This design was run with modified .lib files in place of the original ASAP7 PDK's. Gate delays, capacitances and power were changed (see the excerpt below), so these are not the results of the original ASAP7. The PDK's .lef, .gds and wire RC files are unchanged.

===== src/rtl/atu_sequencer.sv =====
// ATU tune sequencer: start pulse, ack/tune supervision, retries and abort.
// All timing is in ms ticks from a prescaler that only runs outside IDLE.
`timescale 1ns/1ps
module atu_sequencer #(
  parameter int CLK_FREQ  = 73728000,
  parameter int NCH       = 2,
  parameter int START_MS  = 10,
  parameter int ACK_MS    = 500,
  parameter int TUNE_MS   = 8000,
  parameter int MAX_RETRY = 2,
  localparam int CW = (NCH > 1) ? $clog2(NCH) : 1
) (
  input  logic           clk,
  input  logic           rst,
  input  logic           tune_req,
  input  logic [CW-1:0]  tune_ch,
  input  logic           tune_abort,
  input  logic [NCH-1:0] atu_status,
  output logic [NCH-1:0] atu_start,
  output logic           busy,
  output logic           done,
  output logic [1:0]     result,
  output logic [2:0]     attempts
);

  localparam int DIV  = (CLK_FREQ / 1000 > 1) ? CLK_FREQ / 1000 : 1;
  localparam int PW   = (DIV > 1) ? $clog2(DIV) : 1;
  localparam int TM1  = (START_MS > ACK_MS) ? START_MS : ACK_MS;
  localparam int TMAX = (TM1 > TUNE_MS) ? TM1 : TUNE_MS;
  localparam int TW   = $clog2(TMAX + 1);

  localparam logic [1:0] R_OK    = 2'd0;
  localparam logic [1:0] R_NOACK = 2'd1;
  localparam logic [1:0] R_TOUT  = 2'd2;
  localparam logic [1:0] R_ABORT = 2'd3;

  typedef enum logic [2:0] {
    IDLE, START, ACK, TUNE, GAP, REPORT
  } state_t;

  state_t         state, state_n;
  logic [CW-1:0]  ch, ch_n;
  logic [3:0]     attempt, attempt_n;
  logic [1:0]     code, fail_code;
  logic           fail;
  logic [NCH-1:0] s1, sst;
  logic [PW-1:0]  pre;
  logic [TW-1:0]  timer;
  logic           tick, entry;
  logic           start_end, ack_end, tune_end;

  assign tick      = pre == PW'(DIV - 1);
  assign entry     = state_n != state;
  assign start_end = tick && timer == TW'(START_MS - 1);
  assign ack_end   = tick && timer == TW'(ACK_MS - 1);
  assign tune_end  = tick && timer == TW'(TUNE_MS - 1);

  always_ff @(posedge clk or posedge rst) begin
    if (rst) begin
      s1  <= '1;
      sst <= '1;
    end else begin
      s1  <= atu_status;
      sst <= s1;
    end
  end

  always_comb begin
    state_n   = state;
    ch_n      = ch;
    attempt_n = attempt;
    code      = R_OK;
    fail      = 1'b0;
    fail_code = R_NOACK;
    unique case (state)
      IDLE: begin
        if (tune_req && int'(tune_ch) < NCH) begin
          state_n   = START;
          ch_n      = tune_ch;
          attempt_n = 4'd1;
        end
      end
      START: if (start_end) state_n = ACK;
      ACK: begin
        if (!sst[ch]) begin
          state_n = TUNE;
        end else if (ack_end) begin
          fail      = 1'b1;
          fail_code = R_NOACK;
        end
      end
      TUNE: begin
        // status edge wins over a coincident timeout
        if (sst[ch]) begin
          state_n = REPORT;
          code    = R_OK;
        end else if (tune_end) begin
          fail      = 1'b1;
          fail_code = R_TOUT;
        end
      end
      GAP:    if (start_end) state_n = START;
      REPORT: state_n = IDLE;
      default: state_n = IDLE;
    endcase
    if (fail) begin
      if (int'(attempt) <= MAX_RETRY) begin
        state_n   = GAP;
        attempt_n = attempt + 4'd1;
      end else begin
        state_n = REPORT;
        code    = fail_code;
      end
    end
    if (tune_abort && state != IDLE && state != REPORT) begin
      state_n   = REPORT;
      attempt_n = attempt;
      code      = R_ABORT;
    end
  end

  always_ff @(posedge clk or posedge rst) begin
    if (rst) begin
      state   <= IDLE;
      ch      <= '0;
      attempt <= '0;
      pre     <= '0;
      timer   <= '0;
    end else begin
      state   <= state_n;
      ch      <= ch_n;
      attempt <= attempt_n;
      if (entry || state_n == IDLE) begin
        pre   <= '0;
        timer <= '0;
      end else begin
        pre <= tick ? '0 : pre + 1'b1;
        if (tick && timer != '1) timer <= timer + 1'b1;
      end
    end
  end

  always_ff @(posedge clk or posedge rst) begin
    if (rst) begin
      atu_start <= '0;
      busy      <= 1'b0;
      done      <= 1'b0;
      result    <= R_OK;
      attempts  <= 3'd0;
    end else begin
      atu_start <= '0;
      if (state_n == START) atu_start[ch_n] <= 1'b1;
      busy <= state_n != IDLE;
      done <= state_n == REPORT;
      if (state_n == REPORT) begin
        result   <= code;
        attempts <= (attempt > 4'd7) ? 3'd7 : attempt[2:0];
      end
    end
  end

endmodule


===== config.mk =====
export PLATFORM = asap7
export DESIGN_NAME = atu_sequencer
export DESIGN_NICKNAME = d
export VERILOG_FILES = /design/src/rtl/atu_sequencer.sv
export SDC_FILE = /design/constraint.sdc
export NUM_CORES = 1
export LEC_CHECK = 0
export BUFFER_PORTS_ARGS = -buffer_cell BUFx4_ASAP7_75t_R
export CORE_ASPECT_RATIO = 0.8
export CORE_MARGIN = 1.2
export CORE_UTILIZATION = 60
export CORNER = TC
export DETAILED_ROUTE_END_ITERATION = 16
export GPL_TIMING_DRIVEN = 0
export PLACE_DENSITY = 0.9
export SYNTH_ARGS = -nofsm -noshare
export SYNTH_HDL_FRONTEND = slang
export SYNTH_SLANG_ARGS = --single-unit
export TC_NLDM_LIB_FILES = /design/modified/asap7sc7p5t_AO_RVT_TT_nldm_211120.lib /design/modified/asap7sc7p5t_INVBUF_RVT_TT_nldm_220122.lib /design/modified/asap7sc7p5t_OA_RVT_TT_nldm_211120.lib /design/modified/asap7sc7p5t_SIMPLE_RVT_TT_nldm_211120.lib /design/modified/asap7sc7p5t_SEQ_RVT_TT_nldm_220123.lib

===== constraint.sdc =====
# times in ps, capacitances in fF
create_clock -name clk -period 650 [get_ports clk]
set_clock_uncertainty 10 [all_clocks]
set_input_delay 0 -clock clk [delete_from_list [all_inputs] [get_ports clk]]
set_output_delay 0 -clock clk [all_outputs]
set_load 2 [all_outputs]

===== asap7_excerpts/config.mk =====
# Excerpt of asap7/config.mk
# The design's config.mk overrides what is set with ?=.
export DONT_USE_CELLS          = *x1p*_ASAP7* *xp*_ASAP7*
export DONT_USE_CELLS          += SDF* ICG*
export IO_PLACER_H             ?= M4
export IO_PLACER_V             ?= M5
export PLACE_DENSITY ?= 0.60
export MIN_ROUTING_LAYER       ?= M2
export MIN_CLK_ROUTING_LAYER   ?= M4
export MAX_ROUTING_LAYER       ?= M7

===== asap7_excerpts/tech.lef =====
# Excerpt of asap7/lef/asap7_tech_1x_201209.lef
LAYER M1
  TYPE ROUTING ;
  DIRECTION VERTICAL ;
  PITCH 0.036 ;
  WIDTH 0.018 ;
END M1
LAYER M2
  TYPE ROUTING ;
  DIRECTION HORIZONTAL ;
  WIDTH 0.018 ;
  PITCH 0.045 0.036 ;
END M2
LAYER M3
  TYPE ROUTING ;
  DIRECTION VERTICAL ;
  PITCH 0.036 ;
  WIDTH 0.018 ;
END M3
LAYER M4
  TYPE ROUTING ;
  DIRECTION HORIZONTAL ;
  PITCH 0.048 ;
  WIDTH 0.024 ;
END M4
LAYER M5
  TYPE ROUTING ;
  DIRECTION VERTICAL ;
  PITCH 0.048 ;
  WIDTH 0.024 ;
END M5
LAYER M6
  TYPE ROUTING ;
  DIRECTION HORIZONTAL ;
  PITCH 0.064 ;
  WIDTH 0.032 ;
END M6
LAYER M7
  TYPE ROUTING ;
  DIRECTION VERTICAL ;
  PITCH 0.064 ;
  WIDTH 0.032 ;
  TYPE ROUTING ;
  DIRECTION VERTICAL ;
END M7
# Excerpt of asap7/lef/asap7sc7p5t_28_R_1x_220121a.lef
SITE asap7sc7p5t
  CLASS CORE ;
  SIZE 0.054 BY 0.270 ;
END asap7sc7p5t

===== asap7_excerpts/setRC.tcl =====
# Excerpt of asap7/setRC.tcl
# kohm/um and fF/um, for estimates until the routed wires are extracted.
set_layer_rc -layer M2 -resistance 4.62311E-02 -capacitance 1.84542E-01
set_layer_rc -layer M3 -resistance 3.63251E-02 -capacitance 1.53955E-01
set_layer_rc -layer M4 -resistance 2.03083E-02 -capacitance 1.89434E-01
set_layer_rc -layer M5 -resistance 1.93005E-02 -capacitance 1.71593E-01
set_layer_rc -layer M6 -resistance 1.18619E-02 -capacitance 1.76146E-01
set_layer_rc -layer M7 -resistance 1.25311E-02 -capacitance 1.47030E-01
set_wire_rc -signal -resistance 3.23151E-02 -capacitance 1.73323E-01
set_wire_rc -clock -resistance 5.13971E-02 -capacitance 1.44549E-01

===== asap7_excerpts/modified/cells.lib =====
/* modified .lib: these are not the original PDK's values */
/* Excerpt of the modified library that the flow read. Cells: for some kinds of gate, the type with
   the most total area after synthesis (run 1). Some cells of the worst setup path after synthesis
   (run 1) are included. Delay tables are given for some arcs of that path, cut to the rows and
   columns near its slews and loads. Where several tables fit an arc's edges, the slowest sets its
   delay; tables that set no delay on this path are left out. Further tables are examples, with
   their first few index points only. Units and nominal conditions, the same in each file, are given
   once. Everything else is left out. */
/* /design/modified/asap7sc7p5t_AO_RVT_TT_nldm_211120.lib (modified) */
library (asap7sc7p5t_AO_RVT_TT_nldm_211120) {
  delay_model : table_lookup;
  capacitive_load_unit (1,ff);
  leakage_power_unit : "1pW";
  time_unit : "1ps";
  voltage_unit : "1V";
  nom_voltage : 0.7;
  lu_table_template (delay_template_7x7_x1) {
    variable_1 : input_net_transition;
    variable_2 : total_output_net_capacitance;
  }
  cell (AOI211x1_ASAP7_75t_R) {
    area : 0.17496;
    pin (Y) {
      direction : output;
      function : "(!A1 * !B * !C) + (!A2 * !B * !C)";
      timing () {
        related_pin : "B";
        timing_sense : negative_unate;
        timing_type : combinational;
        when : "(!A1 * A2 * !C)";
        cell_rise (delay_template_7x7_x1) {
          index_1 ("20, 40");
          index_2 ("0.72, 1.44");
          values ( \
            "21.3669, 26.892", \
            "25.8481, 32.4704" \
          );
        }
      }
    }
    pin (A1) {
      direction : input;
      capacitance : 0.58316;
      rise_capacitance : 0.577486;
      fall_capacitance : 0.58316;
    }
    pin (A2) {
      direction : input;
      capacitance : 0.642591;
      rise_capacitance : 0.631385;
      fall_capacitance : 0.642591;
    }
    pin (B) {
      direction : input;
      capacitance : 0.625277;
      rise_capacitance : 0.615544;
      fall_capacitance : 0.625277;
    }
    pin (C) {
      direction : input;
      capacitance : 0.684575;
      rise_capacitance : 0.684575;
      fall_capacitance : 0.684092;
    }
  }
  cell (AOI21x1_ASAP7_75t_R) {
    area : 0.11664;
    leakage_power () {
      value : 115.533;
    }
    pin (Y) {
      direction : output;
      function : "(!A1 * !B) + (!A2 * !B)";
    }
    pin (A1) {
      direction : input;
      capacitance : 0.789889;
      rise_capacitance : 0.780169;
      fall_capacitance : 0.789889;
    }
    pin (A2) {
      direction : input;
      capacitance : 0.683935;
      rise_capacitance : 0.683935;
      fall_capacitance : 0.68335;
    }
    pin (B) {
      direction : input;
      capacitance : 0.805403;
      rise_capacitance : 0.805403;
      fall_capacitance : 0.804004;
    }
  }
}
/* /design/modified/asap7sc7p5t_INVBUF_RVT_TT_nldm_220122.lib (modified) */
library (asap7sc7p5t_INVBUF_RVT_TT_nldm_211120) {
  lu_table_template (delay_template_7x7_x1) {
    variable_1 : input_net_transition;
    variable_2 : total_output_net_capacitance;
  }
  cell (BUFx6f_ASAP7_75t_R) {
    area : 0.1458;
    leakage_power () {
      value : 188.265;
    }
    pin (Y) {
      direction : output;
      function : "A";
      timing () {
        related_pin : "A";
        timing_sense : positive_unate;
        timing_type : combinational;
        cell_fall (delay_template_7x7_x1) {
          index_1 ("20, 40, 80");
          index_2 ("2.88, 5.76, 11.52");
          values ( \
            "34.8671, 38.5054, 44.6846", \
            "44.7289, 48.5478, 54.9416", \
            "58.3487, 62.5058, 69.1665" \
          );
        }
      }
    }
    pin (A) {
      direction : input;
      capacitance : 0.82998;
      rise_capacitance : 0.829166;
      fall_capacitance : 0.82998;
    }
  }
  cell (INVx1_ASAP7_75t_R) {
    area : 0.04374;
    leakage_power () {
      value : 27.1142;
    }
    pin (Y) {
      direction : output;
      function : "!A";
      timing () {
        related_pin : "A";
        timing_sense : negative_unate;
        timing_type : combinational;
        cell_rise (delay_template_7x7_x1) {
          index_1 ("5, 10");
          index_2 ("0.72, 1.44");
          values ( \
            "7.94322, 11.3174", \
            "10.0043, 13.3583" \
          );
        }
      }
    }
    pin (A) {
      direction : input;
      capacitance : 0.458747;
      rise_capacitance : 0.458747;
      fall_capacitance : 0.458539;
    }
  }
}
/* /design/modified/asap7sc7p5t_OA_RVT_TT_nldm_211120.lib (modified) */
library (asap7sc7p5t_OA_RVT_TT_nldm_211120) {
  lu_table_template (delay_template_7x7_x1) {
    variable_1 : input_net_transition;
    variable_2 : total_output_net_capacitance;
  }
  cell (OA31x2_ASAP7_75t_R) {
    area : 0.2187;
    pin (Y) {
      direction : output;
      function : "(A1 * B1) + (A2 * B1) + (A3 * B1)";
      timing () {
        related_pin : "A2";
        timing_sense : positive_unate;
        timing_type : combinational;
        cell_fall (delay_template_7x7_x1) {
          index_1 ("20, 40");
          index_2 ("1.44, 2.88");
          values ( \
            "35.86, 40.4502", \
            "41.4287, 46.0652" \
          );
        }
      }
    }
    pin (A1) {
      direction : input;
      capacitance : 0.934661;
      rise_capacitance : 0.917497;
      fall_capacitance : 0.934661;
    }
    pin (A2) {
      direction : input;
      capacitance : 0.939496;
      rise_capacitance : 0.924051;
      fall_capacitance : 0.939496;
    }
    pin (A3) {
      direction : input;
      capacitance : 1.12746;
      rise_capacitance : 1.12746;
      fall_capacitance : 1.1259;
    }
    pin (B1) {
      direction : input;
      capacitance : 0.531908;
      rise_capacitance : 0.531908;
      fall_capacitance : 0.523692;
    }
  }
  cell (OAI21x1_ASAP7_75t_R) {
    area : 0.11664;
    leakage_power () {
      value : 77.0468;
    }
    pin (Y) {
      direction : output;
      function : "(!A1 * !A2) + (!B)";
    }
    pin (A1) {
      direction : input;
      capacitance : 1.17914;
      rise_capacitance : 1.17914;
      fall_capacitance : 1.16287;
    }
    pin (A2) {
      direction : input;
      capacitance : 1.00965;
      rise_capacitance : 1.00965;
      fall_capacitance : 1.00957;
    }
    pin (B) {
      direction : input;
      capacitance : 1.32573;
      rise_capacitance : 1.32346;
      fall_capacitance : 1.32573;
    }
  }
}
/* /design/modified/asap7sc7p5t_SIMPLE_RVT_TT_nldm_211120.lib (modified) */
library (asap7sc7p5t_SIMPLE_RVT_TT_nldm_211120) {
  lu_table_template (delay_template_7x7_x1) {
    variable_1 : input_net_transition;
    variable_2 : total_output_net_capacitance;
  }
  power_lut_template (power_template_7x7_x1) {
    variable_1 : input_transition_time;
    variable_2 : total_output_net_capacitance;
  }
  cell (AND3x1_ASAP7_75t_R) {
    area : 0.08748;
    leakage_power () {
      value : 90.684;
    }
    pin (Y) {
      direction : output;
      function : "(A * B * C)";
      internal_power () {
        related_pin : "C";
        rise_power (power_template_7x7_x1) {
          index_1 ("5, 10, 20");
          index_2 ("0.72, 1.44, 2.88");
          values ( \
            "0.0740353, 0.0772649, 0.080736", \
            "0.0716008, 0.0746823, 0.0781743", \
            "0.0680116, 0.0708074, 0.072542" \
          );
        }
      }
    }
    pin (A) {
      direction : input;
      capacitance : 0.595653;
      rise_capacitance : 0.594993;
      fall_capacitance : 0.595653;
    }
    pin (B) {
      direction : input;
      capacitance : 0.558545;
      rise_capacitance : 0.558545;
      fall_capacitance : 0.546512;
    }
    pin (C) {
      direction : input;
      capacitance : 0.557813;
      rise_capacitance : 0.557813;
      fall_capacitance : 0.54467;
    }
  }
  cell (AND4x2_ASAP7_75t_R) {
    area : 0.11664;
    pin (Y) {
      direction : output;
      function : "(A * B * C * D)";
      timing () {
        related_pin : "B";
        timing_sense : positive_unate;
        timing_type : combinational;
        cell_rise (delay_template_7x7_x1) {
          index_1 ("10, 20, 40");
          index_2 ("1.44, 2.88");
          values ( \
            "57.9842, 65.7342", \
            "61.5989, 69.3727", \
            "69.4345, 77.1882" \
          );
        }
      }
    }
    pin (A) {
      direction : input;
      capacitance : 0.600043;
      rise_capacitance : 0.599065;
      fall_capacitance : 0.600043;
    }
    pin (B) {
      direction : input;
      capacitance : 0.556667;
      rise_capacitance : 0.556667;
      fall_capacitance : 0.545624;
    }
    pin (C) {
      direction : input;
      capacitance : 0.55417;
      rise_capacitance : 0.55417;
      fall_capacitance : 0.541798;
    }
    pin (D) {
      direction : input;
      capacitance : 0.571474;
      rise_capacitance : 0.571474;
      fall_capacitance : 0.558659;
    }
  }
  cell (NAND2x1_ASAP7_75t_R) {
    area : 0.08748;
    leakage_power () {
      value : 46.5301;
    }
    pin (Y) {
      direction : output;
      function : "(!A) + (!B)";
      timing () {
        related_pin : "A";
        timing_sense : negative_unate;
        timing_type : combinational;
        cell_rise (delay_template_7x7_x1) {
          index_1 ("5, 10");
          index_2 ("0.72, 1.44");
          values ( \
            "12.9714, 16.6766", \
            "15.1156, 18.9425" \
          );
        }
      }
    }
    pin (A) {
      direction : input;
      capacitance : 0.960478;
      rise_capacitance : 0.960478;
      fall_capacitance : 0.925352;
    }
    pin (B) {
      direction : input;
      capacitance : 0.960621;
      rise_capacitance : 0.959178;
      fall_capacitance : 0.960621;
    }
  }
  cell (NOR2x1_ASAP7_75t_R) {
    area : 0.08748;
    leakage_power () {
      value : 59.0852;
    }
    pin (Y) {
      direction : output;
      function : "(!A * !B)";
      timing () {
        related_pin : "A";
        timing_sense : negative_unate;
        timing_type : combinational;
        cell_rise (delay_template_7x7_x1) {
          index_1 ("5, 10");
          index_2 ("0.72, 1.44, 2.88");
          values ( \
            "9.11622, 11.872, 17.301", \
            "10.5931, 13.3707, 18.8279" \
          );
        }
      }
    }
    pin (A) {
      direction : input;
      capacitance : 0.971319;
      rise_capacitance : 0.934831;
      fall_capacitance : 0.971319;
    }
    pin (B) {
      direction : input;
      capacitance : 0.986665;
      rise_capacitance : 0.986665;
      fall_capacitance : 0.984269;
    }
  }
  cell (OR4x1_ASAP7_75t_R) {
    area : 0.10206;
    leakage_power () {
      value : 65.7319;
    }
    pin (Y) {
      direction : output;
      function : "(A) + (B) + (C) + (D)";
      timing () {
        related_pin : "C";
        timing_sense : positive_unate;
        timing_type : combinational;
        cell_fall (delay_template_7x7_x1) {
          index_1 ("10, 20, 40");
          index_2 ("2.88, 5.76, 11.52");
          values ( \
            "49.6076, 61.0837, 81.5691", \
            "51.7072, 63.1942, 83.6868", \
            "55.6951, 67.1591, 87.6877" \
          );
        }
      }
    }
    pin (A) {
      direction : input;
      capacitance : 0.590213;
      rise_capacitance : 0.590213;
      fall_capacitance : 0.586573;
    }
    pin (B) {
      direction : input;
      capacitance : 0.546336;
      rise_capacitance : 0.535663;
      fall_capacitance : 0.546336;
    }
    pin (C) {
      direction : input;
      capacitance : 0.542299;
      rise_capacitance : 0.531659;
      fall_capacitance : 0.542299;
    }
    pin (D) {
      direction : input;
      capacitance : 0.56156;
      rise_capacitance : 0.549244;
      fall_capacitance : 0.56156;
    }
  }
  cell (TIEHIx1_ASAP7_75t_R) {
    area : 0.04374;
    leakage_power () {
      value : 0.63132;
    }
    pin (H) {
      direction : output;
      function : "1";
    }
  }
  cell (XOR2x2_ASAP7_75t_R) {
    area : 0.16038;
    leakage_power () {
      value : 112.469;
    }
    pin (Y) {
      direction : output;
      function : "(A * !B) + (!A * B)";
      timing () {
        related_pin : "A";
        timing_sense : positive_unate;
        timing_type : combinational;
        when : "!B";
        cell_rise (delay_template_7x7_x1) {
          index_1 ("5, 10");
          index_2 ("1.44, 2.88");
          values ( \
            "38.2996, 44.795", \
            "40.3052, 46.7962" \
          );
        }
      }
      internal_power () {
        related_pin : "B";
        when : "!A";
        rise_power (power_template_7x7_x1) {
          index_1 ("5, 10, 20");
          index_2 ("1.44, 2.88");
          values ( \
            "0.150525, 0.155232", \
            "0.148395, 0.153362", \
            "0.146276, 0.150699" \
          );
        }
      }
    }
    pin (A) {
      direction : input;
      capacitance : 0.663003;
      rise_capacitance : 0.604186;
      fall_capacitance : 0.663003;
    }
    pin (B) {
      direction : input;
      capacitance : 0.699862;
      rise_capacitance : 0.699862;
      fall_capacitance : 0.694323;
    }
  }
}
/* /design/modified/asap7sc7p5t_SEQ_RVT_TT_nldm_220123.lib (modified) */
library (asap7sc7p5t_SEQ_RVT_TT_nldm_220123) {
  lu_table_template (delay_template_7x7) {
    variable_1 : input_net_transition;
    variable_2 : total_output_net_capacitance;
  }
  power_lut_template (passive_power_template_7x1) {
    variable_1 : input_transition_time;
  }
  cell (DFFASRHQNx1_ASAP7_75t_R) {
    area : 0.37908;
    leakage_power () {
      value : 196.217;
    }
    pin (QN) {
      direction : output;
      function : "IQN";
      timing () {
        related_pin : "CLK";
        timing_sense : non_unate;
        timing_type : rising_edge;
        cell_fall (delay_template_7x7) {
          index_1 ("5, 10, 20");
          index_2 ("0.72, 1.44");
          values ( \
            "61.2101, 68.0156", \
            "63.2125, 70.0337", \
            "67.1407, 73.9638" \
          );
        }
      }
    }
    pin (CLK) {
      direction : input;
      capacitance : 0.481415;
      rise_capacitance : 0.481415;
      fall_capacitance : 0.47954;
      internal_power () {
        when : "(!D * !RESETN * !SETN * !QN)";
        rise_power (passive_power_template_7x1) {
          index_1 ("5, 10, 20");
          values ( \
            "0.280365, 0.277313, 0.272189" \
          );
        }
      }
    }
    pin (D) {
      direction : input;
      capacitance : 0.584146;
      rise_capacitance : 0.584146;
      fall_capacitance : 0.581105;
    }
    pin (RESETN) {
      direction : input;
      capacitance : 0.769382;
      rise_capacitance : 0.769382;
      fall_capacitance : 0.766817;
    }
    pin (SETN) {
      direction : input;
      capacitance : 1.12263;
      rise_capacitance : 1.12033;
      fall_capacitance : 1.12263;
    }
    ff (IQN,IQNN) {
      clear : "!SETN";
      clocked_on : "CLK";
      next_state : "!D";
      preset : "!RESETN";
    }
  }
}

(results with the modified .lib)
Word-level counts from Yosys, hierarchy flattened
Index checks and enable logic that the tools add are counted.
- bits in registers: 51
- bits in latches: 0
- RAM bits: 0
- memory bits (read-only): 0
- bits of input ports: 7
- logic and storage cells: 82
- memories: 0
- add/subtract/negate cells: 3
- multipliers: 0
- div/mod/pow operators: 0
- $lt $le $gt $ge: 5
- eq/ne operators: 13
- shift-type cells: 0
- mux-type cells: 36
- bitwise logic cells: 0
- reduce and logical (&&, ||, !) cells: 13
- operators by type and width (operator ; count):
    two-way mux 17 bit ; 2
    two-way mux 13 bit ; 2
    two-way mux 3 bit ; 8
    adder 17 x 1 -> 17 bit (second input constant) ; 1
    == test 17 bit (second input constant) ; 1
    two-way mux 4 bit ; 4
    one-hot mux 3 bit (5 select lines) ; 1
    two-way mux 2 bit ; 7
    adder 13 x 1 -> 13 bit (second input constant) ; 1
    == test 13 bit (second input constant) ; 1
    == test 13 x 4 -> 1 bit (second input constant) ; 1
    == test 13 x 9 -> 1 bit (second input constant) ; 1
    inequality test 13 bit (second input constant) ; 1
    two-way mux 1 bit ; 10
    logical AND 1 bit ; 7
    == test 3 x 1 -> 1 bit (second input constant) ; 2
    == test 3 x 2 -> 1 bit (second input constant) ; 2
    == test 3 bit (second input constant) ; 2
    zero test 3 bit ; 2
    nonzero test 3 bit ; 2
    adder 4 x 1 -> 4 bit (second input constant) ; 1
    greater-than comparator 4 x 3 -> 1 bit (second input constant) ; 1
    less-or-equal comparator 4 x 2 -> 1 bit (second input constant) ; 1
    < comparator 1 x 2 -> 1 bit (second input constant) ; 2
    other kinds (7) ; 7

Depth between registers and ports, before layout
Gate-level depths: netlist (run 1).
- depth after elaboration: 10
- gate-level depth with buffers: 12
- depth with buffers taken out: 10

Worst setup path after synthesis (run 1)
OpenSTA, ideal clock, no wires.
- kind: register to register
- start point: reg pre[0]
- end point: reg pre[13]
- library setup time: 33.1 ps
- arrival: 531.2 ps
- required time: 606.9 ps
- setup slack: 75.8 ps
- cell stages (with the launch flop): 12
- clock period less this slack: 574.2 ps
- path through: DFFASRHQNx1 > BUFx6f > OR4x1 > OR4x1 > OR5x1 > BUFx6f > OA31x2 > AND4x2 > AOI211x1 > OA21x2 > BUFx6f > AND4x2
- longest elaborated chain between the ends: 10
- elaborated cells between the ends (all ways): 20
- those cells by class: add/sub: 1; eq/ne: 2; mux: 12; reduce/logical: 5
- ends and longest elaborated chain (element ; RTL line ; RTL):
    from (decl) ; 47 ; logic [PW-1:0] pre;
    from (signal assigned) ; 137 ; pre <= tick ? '0 : pre + 1'b1;
    == test 17 bit ; 52 ; assign tick = pre == PW'(DIV - 1);
    logical AND 1 bit, on equally long branches ; 56, 55 ;
    two-way mux 1 bit, on equally long branches ; 97, 87 ;
    two-way mux 1 bit, on equally long branches ; 94, 85 ;
    one-hot mux 1 bit (2 select lines) ; 75 ; unique case (state)
    two-way mux 3 bit ; 106 ; if (fail) begin
    two-way mux 3 bit ; 115 ; if (tune_abort && state != IDLE && state != REPORT) begin
    inequality test 3 bit or zero test 3 bit (tied branches) ; 53, 133 ;
    logical OR 1 bit ; 133 ; if (entry || state_n == IDLE) begin
    two-way mux 17 bit * ; 133 ;
Mark *: on every way between the ends. The rest lies on a longest branch, timed or not.
A chain may end at the register's enable or synchronous reset.

Final worst setup path (run 1)
Ends and elaborated chain as after synthesis.

Cells and area after synthesis (run 1), for the excerpt's cell types
- cells by type (cell ; count ; area of all instances (sq um)):
    DFFASRHQNx1 ; 51 ; 19.333
    AND3x1 ; 26 ; 2.274
    XOR2x2 ; 9 ; 1.443
    INVx1 ; 32 ; 1.400
    NAND2x1 ; 15 ; 1.312
    OR4x1 ; 12 ; 1.225
    OAI21x1 ; 10 ; 1.166
    AOI21x1 ; 9 ; 1.050
    BUFx6f ; 4 ; 0.583
    NOR2x1 ; 6 ; 0.525
    AND4x2 ; 2 ; 0.233
    OA31x2 ; 1 ; 0.219
    AOI211x1 ; 1 ; 0.175
    TIEHIx1 ; 1 ; 0.044
    other types (19) ; 88 ; 8.938
    all cells ; 267 ; 39.920

Cell delays on the worst setup path before layout (run 1)
OpenSTA, ideal clock, no wires.
- kind: register to register
- launch clock arrival: 0.0 ps
- arc by arc (cell ; pins ; transitions ; input slew (ps) ; fanout ; load capacitance (fF) ; arc delay (ps) ; output arrival (ps)):
    DFFASRHQNx1 ; CLK -> QN ; rise -> fall ; 0.0 ; 1 ; 0.83 ; 60.2 ; 60.2
    BUFx6f ; A -> Y ; fall -> fall ; 26.0 ; 5 ; 3.47 ; 38.6 ; 98.8
    OR4x1 ; A -> Y ; fall -> fall ; 14.9 ; 5 ; 3.11 ; 47.1 ; 145.9
    OR4x1 ; C -> Y ; fall -> fall ; 31.7 ; 5 ; 3.08 ; 54.8 ; 200.7
    OR5x1 ; D -> Y ; fall -> fall ; 31.6 ; 4 ; 2.32 ; 61.3 ; 262.0
    BUFx6f ; A -> Y ; fall -> fall ; 29.0 ; 10 ; 6.68 ; 44.0 ; 306.0
    OA31x2 ; A2 -> Y ; fall -> fall ; 21.0 ; 1 ; 0.56 ; 33.3 ; 339.4
    AND4x2 ; D -> Y ; fall -> fall ; 13.5 ; 4 ; 2.18 ; 37.8 ; 377.2
    AOI211x1 ; B -> Y ; fall -> rise ; 20.0 ; 1 ; 0.58 ; 20.3 ; 397.5
    OA21x2 ; A1 -> Y ; rise -> rise ; 32.6 ; 3 ; 2.09 ; 40.3 ; 437.8
    BUFx6f ; A -> Y ; rise -> rise ; 20.0 ; 10 ; 5.58 ; 36.1 ; 473.9
    AND4x2 ; B -> Y ; rise -> rise ; 20.8 ; 1 ; 0.58 ; 57.3 ; 531.2
- arrival: 531.2 ps
- required time: 606.9 ps
- setup slack: 75.8 ps

(results with the modified .lib)
==> results of run 1 <==
## cells in the mapped netlist (9+ instances only)
cell,instances
AOI21x1_ASAP7_75t_R,9
AND2x2_ASAP7_75t_R,19
XOR2x2_ASAP7_75t_R,9
OAI21x1_ASAP7_75t_R,10
OR2x2_ASAP7_75t_R,9
DFFASRHQNx1_ASAP7_75t_R,51
INVx1_ASAP7_75t_R,32
OR4x1_ASAP7_75t_R,12
OR3x1_ASAP7_75t_R,11
NAND2x1_ASAP7_75t_R,15
AND3x1_ASAP7_75t_R,26
## final cells by class
| class | count | area (um2) | area share [%] |
|---|---|---|---|
| clock inverter | 3 | 0.4957 | 1.033 |
| inverter | 33 | 1.516 | 3.160 |
| tie | 51 | 2.231 | 4.649 |
| tap | 52 | 1.516 | 3.160 |
| timing repair buffer | 34 | 3.485 | 7.262 |
| multi-input combinational | 167 | 17.58 | 36.65 |
| clock buffer | 5 | 0.3645 | 0.7596 |
| buffer | 15 | 1.458 | 3.039 |
| sequential | 51 | 19.33 | 40.29 |
## tightest hold or removal path, stage by stage
cell,delay [ps]
BUFx2_ASAP7_75t_R,21
BUFx4_ASAP7_75t_R,36
BUFx2_ASAP7_75t_R,31
OAI21x1_ASAP7_75t_R,21
AND4x1_ASAP7_75t_R,37
## timing repair
| item | CTS | global route |
|---|---|---|
| hold buffers | 16 | 0 |
| hold endpoints to repair | 63 | 0 |
| setup endpoints to repair | 0 | 1 |
| setup buffers | 0 | 1 |
## routing by layer
metal | share of wire, % | vias up | track usage, %
M3 | 50 | 180 | 15.05
M4 | 9.2 | 19 | 2.113
M2 | 39 | 1506 | 18.39
M6 | 0 | 0 | 0
M1 | - | 1032 | -
M5 | 2.3 | 0 | 1.638
M7 | 0 | - | 0
## registers in the layout, summed over array words and instances, names as in the netlist, 2 cells and up
signal	cells
attempt	4
result	2
sst	2
pre	17
s1	2
state	3
atu_start	2
attempts	3
timer	13
## cell families after synthesis
| family | synth area share, % |
|---|---|
| xor gates and xnor gates | 4.821 |
| AOI/OAI and AO/OA | 11.25 |
| and+or+nand+nor | 27.98 |
| buffers and inverters | 7.414 |
| other | 0.1096 |
| DFF | 48.43 |
## worst max-delay path by stage
stage,endpoint,slack [ps]
4_1_cts,pre[13]$_DFF_PP0_,22
3_5_place_dp,pre[13]$_DFF_PP0_,39
5_1_grt,pre[13]$_DFF_PP0_,5
3_3_place_gp,pre[13]$_DFF_PP0_,43
6_report,pre[13]$_DFF_PP0_,18
2_1_floorplan,pre[13]$_DFF_PP0_,76
## where the power goes
| group | internal [mW] | switching [mW] | total [mW] | leakage [nW] |
|---|---|---|---|---|
| combinational | 0.0680 | 0.0730 | 0.141 | 17.0 |
| sequential | 0.0832 | 0.00586 | 0.0891 | 5.33 |
| clock | 0.0119 | 0.0309 | 0.0428 | 0.332 |
==> impl_metrics.ini, run 1 <==
[run]
timing.max_cap.violations = 0

[global_route]
grt_pass1_wl_um = 1165
grt_pass1_vias = 2567
grt_overflow = 0
track_usage_pct = 7.630
grt_max_degree = 20

[cts]
cts_tree = done
cts.htree.levels = 2
clkSinkCount = 51
postCtsResizedCells = 0
cts_max_path_buffers = 2
path_clk_slew_ps = 78
worst_skew_pair.late_latency_ps = 98
ctsRootBufferMaster = BUFx2_ASAP7_75t_R
cts_buffers = 5

[placed_design]
finalWeightedCongestion = 0.5877
dp_hpwl_um = 492.6
instance_area_after_placement_um2 = 45.81
portBuffers = 15
dpl.cell_count = 386
setup_slack_after_placement_ps = 38.81

[finish]
filler_free_cell_count_of_the_finished_design = 411
finish.instance_area_um2 = 47.98
antenna-diode-count = 0
final_layout_size_suffix_gt1_share_pct = 32.03
final_net_count = 365
syn_to_final_growth_pct = 20.20
layout.core_utilization_pct = 75.34
layout_common_cells = DFFASRHQNx1_ASAP7_75t_R, TIEHIx1_ASAP7_75t_R, INVx1_ASAP7_75t_R
num-fill-cells = 343

[yosys]
synthesis.area_um2 = 39.92
post_synthesis_sequential_element_count = 51
synth_cell_types = 33
avgSynthCellArea_um2 = 0.1495
synth_top_area_share_pct = 48.43
synth_area_leaders = DFFASRHQNx1_ASAP7_75t_R, AND3x1_ASAP7_75t_R, AND2x2_ASAP7_75t_R
synthesis.yosys.warnings = 1
synth-seq-area-share_pct = 48.43
postSynth.topFlopCell = DFFASRHQNx1_ASAP7_75t_R
synthDominantAreaCellType = DFFASRHQNx1_ASAP7_75t_R
synthesis.instances = 267
synth_async_sr_flop_share_pct = 100.0

[worst_setup_path]
worstReg2RegEnd = pre[13]$_DFF_PP0_
r2r-start = pre[0]$_DFF_PP0_
worstPathCellList = BUFx6f, OR4x1, OR4x1, OR5x1, BUFx6f, AOI21x1, OR4x1, AND3x1, OA21x2, BUFx6f, AND4x2
timing.critical_path.slowest_stage_cell = DFFASRHQNx1_ASAP7_75t_R
path_depth = 11
critical_path.top_delay_family = simple AND/OR/NAND/NOR gates
timing.critical_path.to_type = register
path_class = register to register
cp_slowest_stage_delay_ps = 85
number_of_buffers_and_inverters_on_the_critical_path = 3
worstRegToRegCells = 11
worst_ep_arrival_time_ps = 696
r2r_setup_slack_ps = 18
timing.critical_path.from_type = register
cp.required_ps = 714
worstSetupStartpoint = pre[0]$_DFF_PP0_
critical_path_peak_fanout = 10

[worst_hold_path]
holdPathEnd = state[1]$_DFF_PP0_
holdCritStartpoint = tune_abort
worst_hold_path_type = input port to register
hold_path_depth = 5

[route]
drt_iter0_markers = 107
drt_first_pass_iters = 4
wl_m3_um = 331
drt.antenna.violating_nets = 0
drc = 0
drt-wirelength-per-cell_um = 1.620
m4_wirelength_um = 61
drt-total-wl_um = 666
vias = 2737
via_per_inst = 6.659
m2Wirelength_um = 258

[power]
leakage_power_of_the_design_nw = 22.63
design_power_total_mw = 0.2728
vdd_drop_max_uv = 2205
power_density_nw_per_um2 = 5686

[sta]
min_period_ps = 631.7
slew_headroom_pct = 65.30
timing.hold.ws_ps = 8.342
setup_ws_ps = 18.31
maxClockFrequency_ghz = 1.583
totalNegativeSetupSlack_ps = 0
worst_pin_slew_ps = 111.0
rsz0062_at_grt = false
slew_violations = 0
setup_viol = 0
report.final.hold_viol_count = 0
final_min_period_over_clock_period_pct = 97.18

[outcome]
run_status = finished clean

[floorplan]
chipWidth_um = 11.52
top_level_ports = 16
core-area_um2 = 63.69
start_util_pct = 62.68
design.die.area_um2 = 111.7
fp_rows = 26
die_h_um = 9.695
No activity file was read; power rests on OpenSTA's default activity.
==> run 2: changes to the inputs <==
--- a/config.mk
+++ b/config.mk
@@ -8,11 +8,11 @@
 export BUFFER_PORTS_ARGS = -buffer_cell BUFx4_ASAP7_75t_R
 export CORE_ASPECT_RATIO = 0.8
 export CORE_MARGIN = 1.2
-export CORE_UTILIZATION = 60
+export CORE_UTILIZATION = 55
 export CORNER = TC
 export DETAILED_ROUTE_END_ITERATION = 16
 export GPL_TIMING_DRIVEN = 0
-export PLACE_DENSITY = 0.9
+export PLACE_DENSITY = 0.88
 export SYNTH_ARGS = -nofsm -noshare
 export SYNTH_HDL_FRONTEND = slang
 export SYNTH_SLANG_ARGS = --single-unit
==> constraint.sdc (replaced) <==
# times in ps, capacitances in fF
create_clock -name clk -period 505 [get_ports clk]
set_clock_uncertainty 10 [all_clocks]
set_input_delay 0 -clock clk [delete_from_list [all_inputs] [get_ports clk]]
set_output_delay 0 -clock clk [all_outputs]
set_load 2 [all_outputs]
(results with the modified .lib)
==> impl_metrics.ini, run 2 (synthesized netlist as in run 1, its figures left out) <==
[cts]
clkSinkCount = 51
cts_max_path_buffers = 2
worst_skew_pair.late_latency_ps = 94
path_clk_slew_ps = 69
cts_buffers = 5
ctsRootBufferMaster = BUFx2_ASAP7_75t_R
cts.htree.levels = 2
cts_tree = done

[route]
vias = 2726
drt_first_pass_iters = 4
drt_iter0_markers = 77
drt-wirelength-per-cell_um = 1.653
drc = 0
drt.antenna.violating_nets = 0
drt-total-wl_um = 701
via_per_inst = 6.429

[finish]
multiInputGateArea_um2 = 17.88
finish.instance_area_um2 = 49.89
regMostFlops = pre
num-fill-cells = 317
layout_common_cells = DFFASRHQNx1_ASAP7_75t_R, TIEHIx1_ASAP7_75t_R, INVx1_ASAP7_75t_R
final_net_count = 377
sequential_cell_area_um2 = 19.33
flip_flop_count_of_the_largest_register_all_copies_and_words_added = 17
antenna-diode-count = 0
final_layout_size_suffix_gt1_share_pct = 34.32
syn_to_final_growth_pct = 24.98
largest_registers = pre (17), timer (13), attempt (4)

[worst_setup_path]
path_class = register to register
timing.critical_path.from_type = register
worst_ep_arrival_time_ps = 659
worstSetupStartpoint = pre[1]$_DFF_PP0_
timing.critical_path.to_type = register
r2r-start = pre[1]$_DFF_PP0_
cp.required_ps = 566
critical_path_peak_fanout = 5

[sta]
setup_viol = 37
maxClockFrequency_ghz = 1.674
slew_headroom_pct = 71.85
rsz0062_at_grt = true
slew_violations = 0
report.final.hold_viol_count = 0
worst_pin_slew_ps = 90.09
setup_ws_ps = -92.39
final_min_period_over_clock_period_pct = 118.3
min_period_ps = 597.4
totalNegativeSetupSlack_ps = -2597

[global_route]
grt_overflow = 0
grt.busiest_layer = M2
grtUsagem2_pct = 18.10
track_usage_pct = 7.509
grt_pass1_wl_um = 1151
grt_max_degree = 25
grt_pass1_vias = 2492
grt.m4_usage_pct = 2.149
m3_usage_pct = 14.78

[placed_design]
portBuffers = 15
finalWeightedCongestion = 0.5500
dp_hpwl_um = 496.2
instance_area_after_placement_um2 = 45.99

[floorplan]
top_level_ports = 16
design.die.area_um2 = 119.5
fp_rows = 27
die_h_um = 10.02
core-area_um2 = 68.89
chipWidth_um = 11.93
start_util_pct = 57.95

[run]
timing.max_cap.violations = 0

[outcome]
run_status = complete, but fails checks
violations = negative setup slack

[power]
vdd_drop_max_uv = 2616
leakage_power_of_the_design_nw = 24.92
design_power_total_mw = 0.3856
power_density_nw_per_um2 = 7728

[worst_hold_path]
worst_hold_path_type = input port to register
holdCritStartpoint = tune_req
==> run 2: cell count changes in the layout (fill, tap and decap cells not counted), sizes merged <==
cell | before | now
CKINVDC | 1 | 0
BUF | 54 | 66
==> run 2: cell type report <==
| class | count | share of cell area (%) |
|---|---|---|
| flip-flops and latches | 51 | 38.75 |
| inverters | 33 | 3.039 |
| clock buffers | 5 | 0.7306 |
| repair buffers | 47 | 10.78 |
| plain buffers | 14 | 2.981 |
| multi-input cells | 167 | 35.83 |
| clock inverters | 2 | 0.2630 |
| well taps | 54 | 3.156 |
| tie cells | 51 | 4.471 |
==> run 2: what timing repair did <==
action / 4_1_cts / 5_1_grt
hold endpoints to repair: 63 / 0
setup buffers: 8 / 5
resized for setup: 4 / 3
setup endpoints to repair: 39 / 40
pin swaps: 16 / 9
hold buffers: 16 / 0
gates cloned: 1 / 0
==> run 2: layer usage <==
layer  vias up  routed length (um)
M1        1055                   -
M4          16                  65
M7           -                   0
M3         153                 351
M2        1502                 273
M5           0                  11
M6           0                   0
==> run 2: path summary, 6_finish.rpt <==
kind,to,cells after the start,slack [ps]
min reg2reg,sst[0]$_DFF_PP1_,1,46
max reg2reg,pre[13]$_DFF_PP0_,10,-92
min in group asynchronous,attempt[1]$_DFFE_PP0N_,6,31
min,attempt[2]$_DFFE_PP0N_,4,17
max,pre[13]$_DFF_PP0_,10,-92
max in group asynchronous,sst[1]$_DFF_PP1_,6,403
==> run 2: worst max-delay path, cell delays in order, from the launching register on <==
cell and delay [ps]:
DFFASRHQNx1_ASAP7_75t_R 100, OR4x1_ASAP7_75t_R 60, OR4x1_ASAP7_75t_R 50, OR5x1_ASAP7_75t_R 63
BUFx6f_ASAP7_75t_R 40, OA21x2_ASAP7_75t_R 32, OR4x1_ASAP7_75t_R 48, AOI211x1_ASAP7_75t_R 23
OA21x2_ASAP7_75t_R 51, BUFx6f_ASAP7_75t_R 41, AND4x2_ASAP7_75t_R 56
==> run 2: stage by stage <==
step	setup WS, ps	instances	util (%)	hold slack [ps]
floorplan	-68.95	317	-	-22.14
global placement	-96.06	386	65.80	15.78
detailed placement	-100.7	388	66.75	16.22
CTS	-92.80	420	71.32	12.64
global route	-100.2	424	72.42	13.60
finish	-92.39	424	72.42	17.22
==> run 2: power breakdown <==
group	total [mW]	switching, mW	internal (mW)
sequential	0.115	0.00774	0.107
combinational	0.222	0.0992	0.122
clock	0.0492	0.0357	0.0136
==> run 3: changes to the inputs <==
--- a/config.mk
+++ b/config.mk
@@ -5,12 +5,12 @@
 export SDC_FILE = /design/constraint.sdc
 export NUM_CORES = 1
 export LEC_CHECK = 0
-export BUFFER_PORTS_ARGS = -buffer_cell BUFx4_ASAP7_75t_R
 export CORE_ASPECT_RATIO = 0.8
 export CORE_MARGIN = 1.2
-export CORE_UTILIZATION = 55
+export CORE_UTILIZATION = 57
 export CORNER = TC
 export DETAILED_ROUTE_END_ITERATION = 16
+export DONT_BUFFER_PORTS = 1
 export GPL_TIMING_DRIVEN = 0
 export PLACE_DENSITY = 0.88
 export SYNTH_ARGS = -nofsm -noshare
(results with the modified .lib)
==> impl_metrics.ini, run 3 (synthesized netlist as in run 1, its figures left out) <==
[outcome]
run_status = complete, but fails checks
violations = negative setup slack

[finish]
final_layout_size_suffix_gt1_share_pct = 34.43
largest_registers = pre (17), timer (13), attempt (4)
layout_common_cells = DFFASRHQNx1_ASAP7_75t_R, TIEHIx1_ASAP7_75t_R, BUFx2_ASAP7_75t_R
num-fill-cells = 297
final_net_count = 372
layout.core_utilization_pct = 73.90
syn_to_final_growth_pct = 25.35
flip_flop_count_of_the_largest_register_all_copies_and_words_added = 17
regMostFlops = pre
finish.instance_area_um2 = 50.04
antenna-diode-count = 0

[route]
via_per_inst = 6.988
drt.antenna.violating_nets = 0
drc = 0
drt_iter0_markers = 54
drt-total-wl_um = 848
drt-wirelength-per-cell_um = 2.019
drt_first_pass_iters = 4
vias = 2935

[worst_hold_path]
holdPathEnd = attempt[2]$_DFFE_PP0N_
holdCritStartpoint = tune_req
hold_path_depth = 4
worst_hold_path_type = input port to register

[sta]
rsz0062_at_grt = true
maxClockFrequency_ghz = 1.709
worst_pin_slew_ps = 81.28
slew_violations = 0
setup_viol = 39
report.final.hold_viol_count = 0
setup_ws_ps = -80.03
final_min_period_over_clock_period_pct = 115.8
slew_headroom_pct = 74.60
min_period_ps = 585.0

[placed_design]
portBuffers = 0
finalWeightedCongestion = 0.5542
instance_area_after_placement_um2 = 44.45
dp_hpwl_um = 511.3

[worst_setup_path]
worstReg2RegEnd = pre[12]$_DFF_PP0_
critical_path_peak_fanout = 10
r2r_setup_slack_ps = -80
worstRegToRegCells = 10
worst_ep_arrival_time_ps = 673
timing.critical_path.from_type = register
path_class = register to register
timing.critical_path.to_type = register
r2r-start = timer[6]$_DFFE_PP0P_
cp.required_ps = 593

[run]
timing.max_cap.violations = 0

[cts]
ctsRootBufferMaster = BUFx2_ASAP7_75t_R
cts_buffers = 5
cts_max_path_buffers = 2
path_clk_slew_ps = 81
worst_skew_pair.late_latency_ps = 98
cts.htree.levels = 2
cts_tree = done
clkSinkCount = 51

[floorplan]
top_level_ports = 16
design.die.area_um2 = 116.2
chipWidth_um = 11.76
fp_rows = 27
start_util_pct = 58.96
die_h_um = 9.885
core-area_um2 = 67.71

[global_route]
grt_pass1_vias = 2682
grt_max_degree = 25
track_usage_pct = 8.465
grt_overflow = 0
grt_pass1_wl_um = 1276

[power]
leakage_power_of_the_design_nw = 25.19
vdd_drop_max_uv = 2786
design_power_total_mw = 0.3907
power_density_nw_per_um2 = 7808
## run 3: changes by cell type in the layout (fill, tap and decap cells not counted), moves of 3 or more
cell / change
BUFx6f_ASAP7_75t_R: +6
BUFx4_ASAP7_75t_R: -15
BUFx2_ASAP7_75t_R: +7
BUFx3_ASAP7_75t_R: -3
## run 3: repair_timing
item,in CTS,in global routing
pin swaps,15,7
setup endpoints to repair,39,41
cloned,1,0
endpoints found under the hold margin,64,2
gates resized for setup,11,6
setup buffers,11,5
hold buffers,23,1
## run 3: worst max path at each step
stage / end / slack, ps / from / cells past startpoint
global route: timer[8]$_DFFE_PP0P_ / -95 / timer[6]$_DFFE_PP0P_ / 10
CTS: pre[13]$_DFF_PP0_ / -82 / pre[0]$_DFF_PP0_ / 11
detailed placement: pre[13]$_DFF_PP0_ / -104 / pre[0]$_DFF_PP0_ / 11
finish: pre[12]$_DFF_PP0_ / -80 / timer[6]$_DFFE_PP0P_ / 10
floorplan: pre[13]$_DFF_PP0_ / -69 / pre[0]$_DFF_PP0_ / 11
global placement: pre[13]$_DFF_PP0_ / -96 / pre[0]$_DFF_PP0_ / 11
## run 3: metal layers
layer / track usage (%) / wire length [um] / part of all wire [%]
M7: 0 / 0 / 0
M6: 0 / 0 / 0
M5: 1.604 / 18 / 2.1
M4: 2.488 / 94 / 11
M3: 18.12 / 455 / 54
M2: 18.78 / 280 / 33
## run 3: cell type report
cell class | instances | area [um2] | share of cell area [%]
Multi-Input combinational cell | 167 | 18.12 | 36.22
Inverter | 33 | 1.531 | 3.059
Tie cell | 51 | 2.231 | 4.458
Clock inverter | 3 | 0.4228 | 0.8450
Sequential cell | 51 | 19.33 | 38.64
Buffer | 13 | 1.648 | 3.293
Timing Repair Buffer | 43 | 4.811 | 9.615
Clock buffer | 5 | 0.3645 | 0.7284
Tap cell | 54 | 1.575 | 3.147
## run 3: power by group
part | leakage, nW | switching, mW | internal, mW
clock network | 0.273 | 0.0391 | 0.0145
logic | 19.6 | 0.104 | 0.117
registers | 5.33 | 0.00812 | 0.107
total | 25.2 | 0.152 | 0.239
## run 3: critical path, stage by stage, from the launching register on
cell and delay [ps]:
DFFASRHQNx1_ASAP7_75t_R 86, BUFx6f_ASAP7_75t_R 39, AND4x1_ASAP7_75t_R 55, AND5x2_ASAP7_75t_R 83, AND2x2_ASAP7_75t_R 44, AO211x2_ASAP7_75t_R 35
AND4x2_ASAP7_75t_R 62, AOI211x1_ASAP7_75t_R 21, OA21x2_ASAP7_75t_R 53, BUFx12f_ASAP7_75t_R 43, OA211x2_ASAP7_75t_R 49
## run 3: metrics by stage
step                hold WS (ps)  std cells  TNS, ps  setup slack (ps)
floorplan                 -22.14        317    -1765            -68.95
global placement          -22.09        371    -2791            -95.72
detailed placement        -23.19        373    -3098            -103.8
CTS                        1.340        415    -2571            -81.95
global route               4.326        420    -3073            -94.59
finish                     7.062        420    -2536            -80.03
